File: src/rtl/suma_productos_filtrada.sv
// suma_productos_filtrada: pipelined sum-of-products over an input bus with
// run-time loadable AND masks and a persistence filter on the result.
module suma_productos_filtrada #(
    parameter int ANCHO    = 4,
    parameter int TERMINOS = 2,
    parameter int FILTRO   = 3,
    localparam int IW = (TERMINOS > 1) ? $clog2(TERMINOS) : 1,
    localparam int CW = (FILTRO > 1) ? $clog2(FILTRO) : 1
) (
    input  logic                Reloj,
    input  logic                Reset,
    input  logic [ANCHO-1:0]    Entrada,
    input  logic                EntradaValida,
    input  logic                CargaValida,
    input  logic [IW-1:0]       CargaIndice,
    input  logic [ANCHO-1:0]    CargaMascara,
    output logic [TERMINOS-1:0] Terminos,
    output logic                SumaValida,
    output logic                SumaProductos,
    output logic                Cambio
);

    function automatic logic [ANCHO-1:0] mascara_inicial(input int k);
        logic [ANCHO-1:0] m;
        m = '0;
        for (int b = 0; b < ANCHO; b++)
            m[b] = (b == 2 * k) || (b == 2 * k + 1);
        return m;
    endfunction

    logic [ANCHO-1:0]    mascara [TERMINOS];
    logic [ANCHO-1:0]    muestra;
    logic                v1;
    logic                v2;
    logic                cruda;
    logic [TERMINOS-1:0] aciertos;
    logic [CW-1:0]       cuenta;

    // Indices at or beyond TERMINOS match no k, so they are dropped here.
    always_ff @(posedge Reloj) begin
        if (Reset) begin
            for (int k = 0; k < TERMINOS; k++)
                mascara[k] <= mascara_inicial(k);
        end else if (CargaValida) begin
            for (int k = 0; k < TERMINOS; k++)
                if (CargaIndice == IW'(k))
                    mascara[k] <= CargaMascara;
        end
    end

    always_comb begin
        aciertos = '0;
        for (int k = 0; k < TERMINOS; k++)
            aciertos[k] = (|mascara[k]) &&
                          ((muestra & mascara[k]) == mascara[k]);
    end

    always_ff @(posedge Reloj) begin
        if (Reset) begin
            muestra <= '0;
            v1      <= 1'b0;
        end else begin
            v1 <= EntradaValida;
            if (EntradaValida)
                muestra <= Entrada;
        end
    end

    always_ff @(posedge Reloj) begin
        if (Reset) begin
            Terminos <= '0;
            cruda    <= 1'b0;
            v2       <= 1'b0;
        end else begin
            v2 <= v1;
            if (v1) begin
                Terminos <= aciertos;
                cruda    <= |aciertos;
            end
        end
    end

    // Gaps (v2=0) leave cuenta untouched so the run survives them.
    always_ff @(posedge Reloj) begin
        if (Reset) begin
            cuenta        <= '0;
            SumaValida    <= 1'b0;
            SumaProductos <= 1'b0;
            Cambio        <= 1'b0;
        end else begin
            SumaValida <= v2;
            Cambio     <= 1'b0;
            if (v2) begin
                if (cruda == SumaProductos) begin
                    cuenta <= '0;
                end else if (cuenta == CW'(FILTRO - 1)) begin
                    SumaProductos <= cruda;
                    cuenta        <= '0;
                    Cambio        <= 1'b1;
                end else begin
                    cuenta <= cuenta + 1'b1;
                end
            end
        end
    end

endmodule

File: config.mk
export PLATFORM = asap7
export DESIGN_NAME = suma_productos_filtrada
export DESIGN_NICKNAME = d
export VERILOG_FILES = /design/src/rtl/suma_productos_filtrada.sv
export SDC_FILE = /design/constraint.sdc
export NUM_CORES = 1
export LEC_CHECK = 0
export BUFFER_PORTS_ARGS = -buffer_cell BUFx4_ASAP7_75t_R
export CORE_UTILIZATION = 49
export CORNER = TC
export DETAILED_ROUTE_END_ITERATION = 6
export GPL_TIMING_DRIVEN = 0
export PLACE_DENSITY = 0.83
export RECOVER_POWER = 50
export SETUP_SLACK_MARGIN = 30.0
export SYNTH_ARGS = -nofsm -noshare
export SYNTH_HDL_FRONTEND = slang
export SYNTH_SLANG_ARGS = --single-unit
File: constraint.sdc
# times in ps, capacitances in fF
create_clock -name Reloj -period 166 [get_ports Reloj]
set_input_delay 41.5 -clock Reloj [delete_from_list [all_inputs] [get_ports Reloj]]
set_output_delay 41.5 -clock Reloj [all_outputs]
set_load 1 [all_outputs]
==> run_results.csv, run 1 <==
group,metric,value,unit
status,status,"finished, violations left",
status,violations,"negative setup slack",
power,power.leakage,17.6,nW
final_layout,fin_nets,154,
power,p_per_area,15500,nW/um^2
logic_synthesis,syn_area,14.0,um^2
route,viasPerCell,5.57,
worst_setup_path,ff2ff_path_depth,5,
route,first_pass_iters,2,
clock_tree,cts.sinks,22,
route,drt-m2-wl,82,um
min_path,hold-path-cell-count,2,
timing,final.period_utilization,1.15,
timing,hold_violations,0,
die,start_util,0.514,
global_routing,gr-total-overflow,0,
timing,period_needed,191,ps
placed_design,io_buffers,16,
power,vdd.ir_drop.worst,7500,uV
placed_design,place_congestion,0.480,
clock_tree,root_buffer,"BUFx2",
logic_synthesis,seq_area_frac_synth,0.460,
route,m4WireLength,19,um
global_routing,track_usage,0.0570,
clock_tree,clk_pin_slew_worst_paths,40,ps
final_layout,num-fill-cells,155,
logic_synthesis,synth_nets,119,
timing,relSlewSlack,0.802,
worst_setup_path,criticalPathCategory,"reg -> out",
route,wirelength,227,um
global_routing,grt_start_max_net_pins,14,
clock_tree,cts_buffer_depth,2,
worst_setup_path,start_kind,"flop",
power,totalPowerFinal,0.282,mW
min_path,hp-class,"in -> reg",
logic_synthesis,syn_avg_cell_area,0.132,um^2
route,dr_total_vias,992,
clock_tree,cts-buffers-inserted,3,
timing,finalMaxSlewViolations,0,
route,drc,0,
clock_tree,cts_tree,"done",
worst_setup_path,cp-end-kind,"output pin",
worst_setup_path,critPathArrivalTime,149,ps
die,ios,18,
global_routing,grt_pass1_wl,388,um
global_routing,grt_pass1_vias,1000,
placed_design,pre_cts_ws,-13.6,ps
logic_synthesis,yosysWarnings,1,
timing,max_freq,5250,MHz
final_layout,n_antenna_cell,0,
worst_setup_path,required,125,ps
run,max_cap_viol_count,0,
timing,tightest_slew,63.4,ps
placed_design,dp_hpwl,167,um
final_layout,area_growth,30.6,%
route,wl_m3,116,um
die,coreArea,27.1,um^2
route,drtIter0Drc,17,
die,die_area,53.8,um^2
final_layout,final_cell_area,18.2,um^2
clock_tree,holdBufCountCts,0,
logic_synthesis,synthCells,106,
die,die_w,7.34,um
logic_synthesis,ys_ff_latch,22,
die,chipHeight,7.34,um
route,antenna_left,0,
final_layout,final_layout_size_suffix_gt1_frac,0.414,
timing,finClkSkew,4.89,ps
timing,fin_ws,-24.6,ps
worst_setup_path,crit_fanout,2,
timing,setup_viol,11,
die,rows,19,
logic_synthesis,synth.distinct_cells,20,
timing,rsz0062_at_grt,"yes",
placed_design,dpl_cell_area,16.8,um^2
timing,whs,1.17,ps
route,wl_per_cell,1.28,um
clock_tree,clk_latency,49,ps
clock_tree,h-tree-depth,1,
where the power goes:
| group | switching [mW] | total, mW | internal [mW] |
|---|---|---|---|
| Clock | 0.0495 | 0.0709 | 0.0214 |
| Sequential | 0.00491 | 0.168 | 0.163 |
| Combinational | 0.0186 | 0.0434 | 0.0248 |
| Total | 0.0731 | 0.282 | 0.209 |
path summary, 6_finish.rpt:
kind | start | end | slack (ps)
min reg2reg | v2 | SumaValida | 71
min | Reset | Terminos[0] | 1
max reg2reg | SumaProductos | cuenta[1] | -20
max | SumaProductos | SumaProductos | -25
cell families after synthesis:
kind of cell              count (synthesis)  share of synthesized area
and+or+nand+nor                          31                      0.211
AOI/OAI and AO/OA                        29                      0.223
buffers and inverters                    23                     0.0940
DFF                                      22                      0.460
xor gates and xnor gates                  1                     0.0125
what timing repair did:
item	4_1_cts	5_1_grt
pin swaps	7	5
resized for setup	6	0
endpoints found under the setup margin	12	13
setup buffers	12	2
endpoints found under the hold margin	0	0
sequential cells by signal, indices dropped and copies added (netlist names):
signal,flops
muestra,4
v1,1
cuenta,2
SumaValida,1
v2,1
Cambio,1
SumaProductos,1
cruda,1
mascara,8
Terminos,2
per-layer routing:
metal  track usage  share of wire
M2           0.112           0.36
M3           0.122           0.51
M5          0.0198          0.040
M6               0              0
M7               0              0
M4          0.0225          0.084
critical path, cell delays in order (launching register included):
cell and delay (ps):
DFFHQNx1 62, INVx1 18, BUFx4f 20
cells in the mapped netlist:
master | n | area share
DFFHQNx1 | 22 | 0.46
INVx1 | 18 | 0.056
AO21x1 | 14 | 0.088
NAND2x1 | 13 | 0.082
OA211x2 | 9 | 0.075
AND4x1 | 4 | 0.029
OR2x2 | 4 | 0.025
AOI21x1 | 3 | 0.025
AND2x4 | 2 | 0.021
AND3x1 | 2 | 0.013
AO22x1 | 2 | 0.019
BUFx6f | 2 | 0.021
INVx2 | 2 | 0.0084
NOR2x1 | 2 | 0.013
OR3x1 | 2 | 0.013
AND2x2 | 1 | 0.0063
BUFx4f | 1 | 0.0084
NAND2x2 | 1 | 0.010
OA31x2 | 1 | 0.016
XOR2x1 | 1 | 0.013
final cells by class:
cell class	instances	area [um^2]	share of cell area
well taps	38	1.11	0.0608
multi-input cells	61	6.24	0.342
repair buffers	30	2.92	0.160
clock inverters	1	0.0729	0.00400
flip-flops and latches	22	6.42	0.352
inverters	20	0.933	0.0512
plain buffers	3	0.321	0.0176
clock buffers	3	0.219	0.0120
cells in the final DEF (no fill, tap or decap):
cell and n:
AND2x2 1, AND2x4 2, AND3x1 1, AND3x2 1
AND4x1 4, AO21x1 14, AO22x1 2, AOI21x1 3
BUFx2 5, BUFx3 13, BUFx4 12, BUFx4f 5
BUFx6f 1, DFFHQNx1 22, INVx1 18, INVx2 1
INVx3 1, INVx4 1, NAND2x1 13, NAND2x2 1
NOR2x1 2, OA211x2 9, OA31x2 1, OR2x2 4
OR3x1 2, XOR2x1 1
metrics by stage:
stage / utilization / instances / TNS [ps]
2_1_floorplan: - / 106 / -9.87
3_3_place_gp: 0.617 / 160 / -25.3
3_5_place_dp: 0.617 / 160 / -35.1
4_1_cts: 0.670 / 176 / -116
5_1_grt: 0.671 / 178 / -197
6_report: 0.671 / 178 / -138
Power figures use the tool's default switching activity.
==> inputs of run 2 (changes only) <==
==> constraint.sdc (replaced) <==
# times in ps, capacitances in fF
create_clock -name Reloj -period 166 [get_ports Reloj]
set_input_delay 33.2 -clock Reloj [delete_from_list [all_inputs] [get_ports Reloj]]
set_output_delay 33.2 -clock Reloj [all_outputs]
set_load 1 [all_outputs]
==> run_results.csv, run 2 (synthesized netlist as in run 1, its figures left out) <==
group,metric,value,unit
status,status,"finished, violations left",
status,violations,"negative setup slack",
placed_design,dpl_cell_area,16.7,um^2
global_routing,track_usage,0.0580,
clock_tree,clk_pin_slew_worst_paths,39,ps
final_layout,final_cell_area,18.2,um^2
worst_setup_path,crit_fanout,3,
clock_tree,cts_buffer_depth,2,
power,power.leakage,17.5,nW
power,power_frac_clock,0.249,
final_layout,top_regs,"mascara x8, muestra x4",
die,die_w,7.34,um
global_routing,gr-total-overflow,0,
die,rows,19,
route,dr_total_vias,979,
final_layout,layout_common_cells,"DFFHQNx1 (22), INVx1 (18), AO21x1 (14)",
final_layout,top_register,"mascara",
route,drc,0,
placed_design,dp_hpwl,166,um
worst_setup_path,cp-end-kind,"flop",
final_layout,fin_nets,154,
timing,relSlewSlack,0.805,
worst_setup_path,required,208,ps
clock_tree,clk_latency,49,ps
power,netSwitchingPower,0.0725,mW
die,chipHeight,7.34,um
placed_design,io_buffers,16,
final_layout,largest_register_ffs,8,
final_layout,num-fill-cells,167,
timing,fin_ws,-20.0,ps
min_path,hp-class,"in -> reg",
die,coreArea,27.1,um^2
run,max_cap_viol_count,0,
clock_tree,cts.sinks,22,
route,drtIter0Drc,14,
power,combPwrFrac,0.158,
die,ios,18,
global_routing,grt_pass1_vias,982,
timing,finalMaxSlewViolations,0,
clock_tree,root_buffer,"BUFx2",
final_layout,final_layout_size_suffix_gt1_frac,0.414,
power,internal_power,0.210,mW
timing,finClkSkew,4.87,ps
clock_tree,h-tree-depth,1,
timing,hold_violations,0,
power,pwr-share-seq,0.593,
route,viasPerCell,5.50,
timing,final.period_utilization,1.12,
route,first_pass_iters,4,
clock_tree,cts_tree,"done",
die,start_util,0.514,
worst_setup_path,criticalPathCategory,"reg -> reg",
die,die_area,53.8,um^2
global_routing,grt_start_max_net_pins,14,
worst_setup_path,critPathArrivalTime,228,ps
timing,max_freq,5380,MHz
timing,whs,5.13,ps
final_layout,n_antenna_cell,0,
final_layout,layout_commonest_cell,"DFFHQNx1",
final_layout,area_growth,30.7,%
timing,setup_viol,9,
clock_tree,cts-buffers-inserted,3,
worst_setup_path,start_kind,"flop",
route,antenna_left,0,
power,p_per_area,15500,nW/um^2
timing,period_needed,186,ps
timing,tightest_slew,62.5,ps
timing,rsz0062_at_grt,"yes",
power,totalPowerFinal,0.282,mW
route,wirelength,218,um
power,p_sw_frac,0.257,
power,vdd.ir_drop.worst,7820,uV
global_routing,grt_pass1_wl,380,um
route,wl_per_cell,1.22,um
placed_design,place_congestion,0.477,
-- run 2: cell types whose count changed in the layout (fill, tap and decap cells not counted) --
cell	change
BUFx2	-1
BUFx4f	+1
INVx2	+1
INVx4	-1
-- run 2: cell type report --
class                      count  area (um^2)  share of cell area
tap                           38         1.11              0.0608
clock buffer                   3        0.219              0.0120
multi-input combinational     61         6.24               0.342
sequential                    22         6.42               0.352
clock inverter                 1       0.0729             0.00400
timing repair buffer          30         2.92               0.160
inverter                      20        0.904              0.0496
buffer                         3        0.365              0.0200
-- run 2: stage by stage --
stage                util  setup WS (ps)  std cells  setup TNS (ps)
finish              0.672          -20.0        178           -78.3
global route        0.672          -26.0        178            -144
CTS                 0.670          -19.3        177           -76.5
detailed placement  0.615          -13.7        160           -38.1
global placement    0.615          -11.0        160           -25.0
floorplan               -          -5.44        106           -10.0
-- run 2: repair_timing --
| action | 4_1_cts | 5_1_grt |
|---|---|---|
| gates resized for setup | 5 | 1 |
| pin swaps | 4 | 5 |
| endpoints found under the setup margin | 12 | 14 |
| hold endpoints to repair | 5 | 0 |
| setup buffers | 12 | 1 |
| hold buffers | 1 | 0 |
-- run 2: power by group through the flow --
stage | registers [mW] | logic, mW | clock network, mW
finish | 0.167 | 0.0444 | 0.0703
CTS | 0.167 | 0.0446 | 0.0715
global route | 0.168 | 0.0464 | 0.0763
global placement | 0.175 | 0.0382 | 0
detailed placement | 0.175 | 0.0388 | 0
floorplan | 0.174 | 0.0272 | 0
-- run 2: layer usage --
metal	wire, um	vias up	track usage
M5	10	0	0.0255
M4	17	15	0.0250
M6	0	0	0
M1	-	413	-
M2	76	503	0.107
M7	0	-	0
M3	114	48	0.125
-- run 2: critical path, stage by stage, from the launching register on --
cell and delay, ps:
DFFHQNx1 62, BUFx3 22, XOR2x1 25, AND4x1 33, AO21x1 18, AND2x4 19
-- run 2: worst paths after layout --
path	slack [ps]	depth (start not counted)	startpoint	endpoint
setup / recovery	-20	5	SumaProductos	cuenta[0]
hold / removal	5	2	EntradaValida	v1
setup reg to reg	-20	5	SumaProductos	cuenta[0]
hold reg to reg	67	2	v2	SumaValida
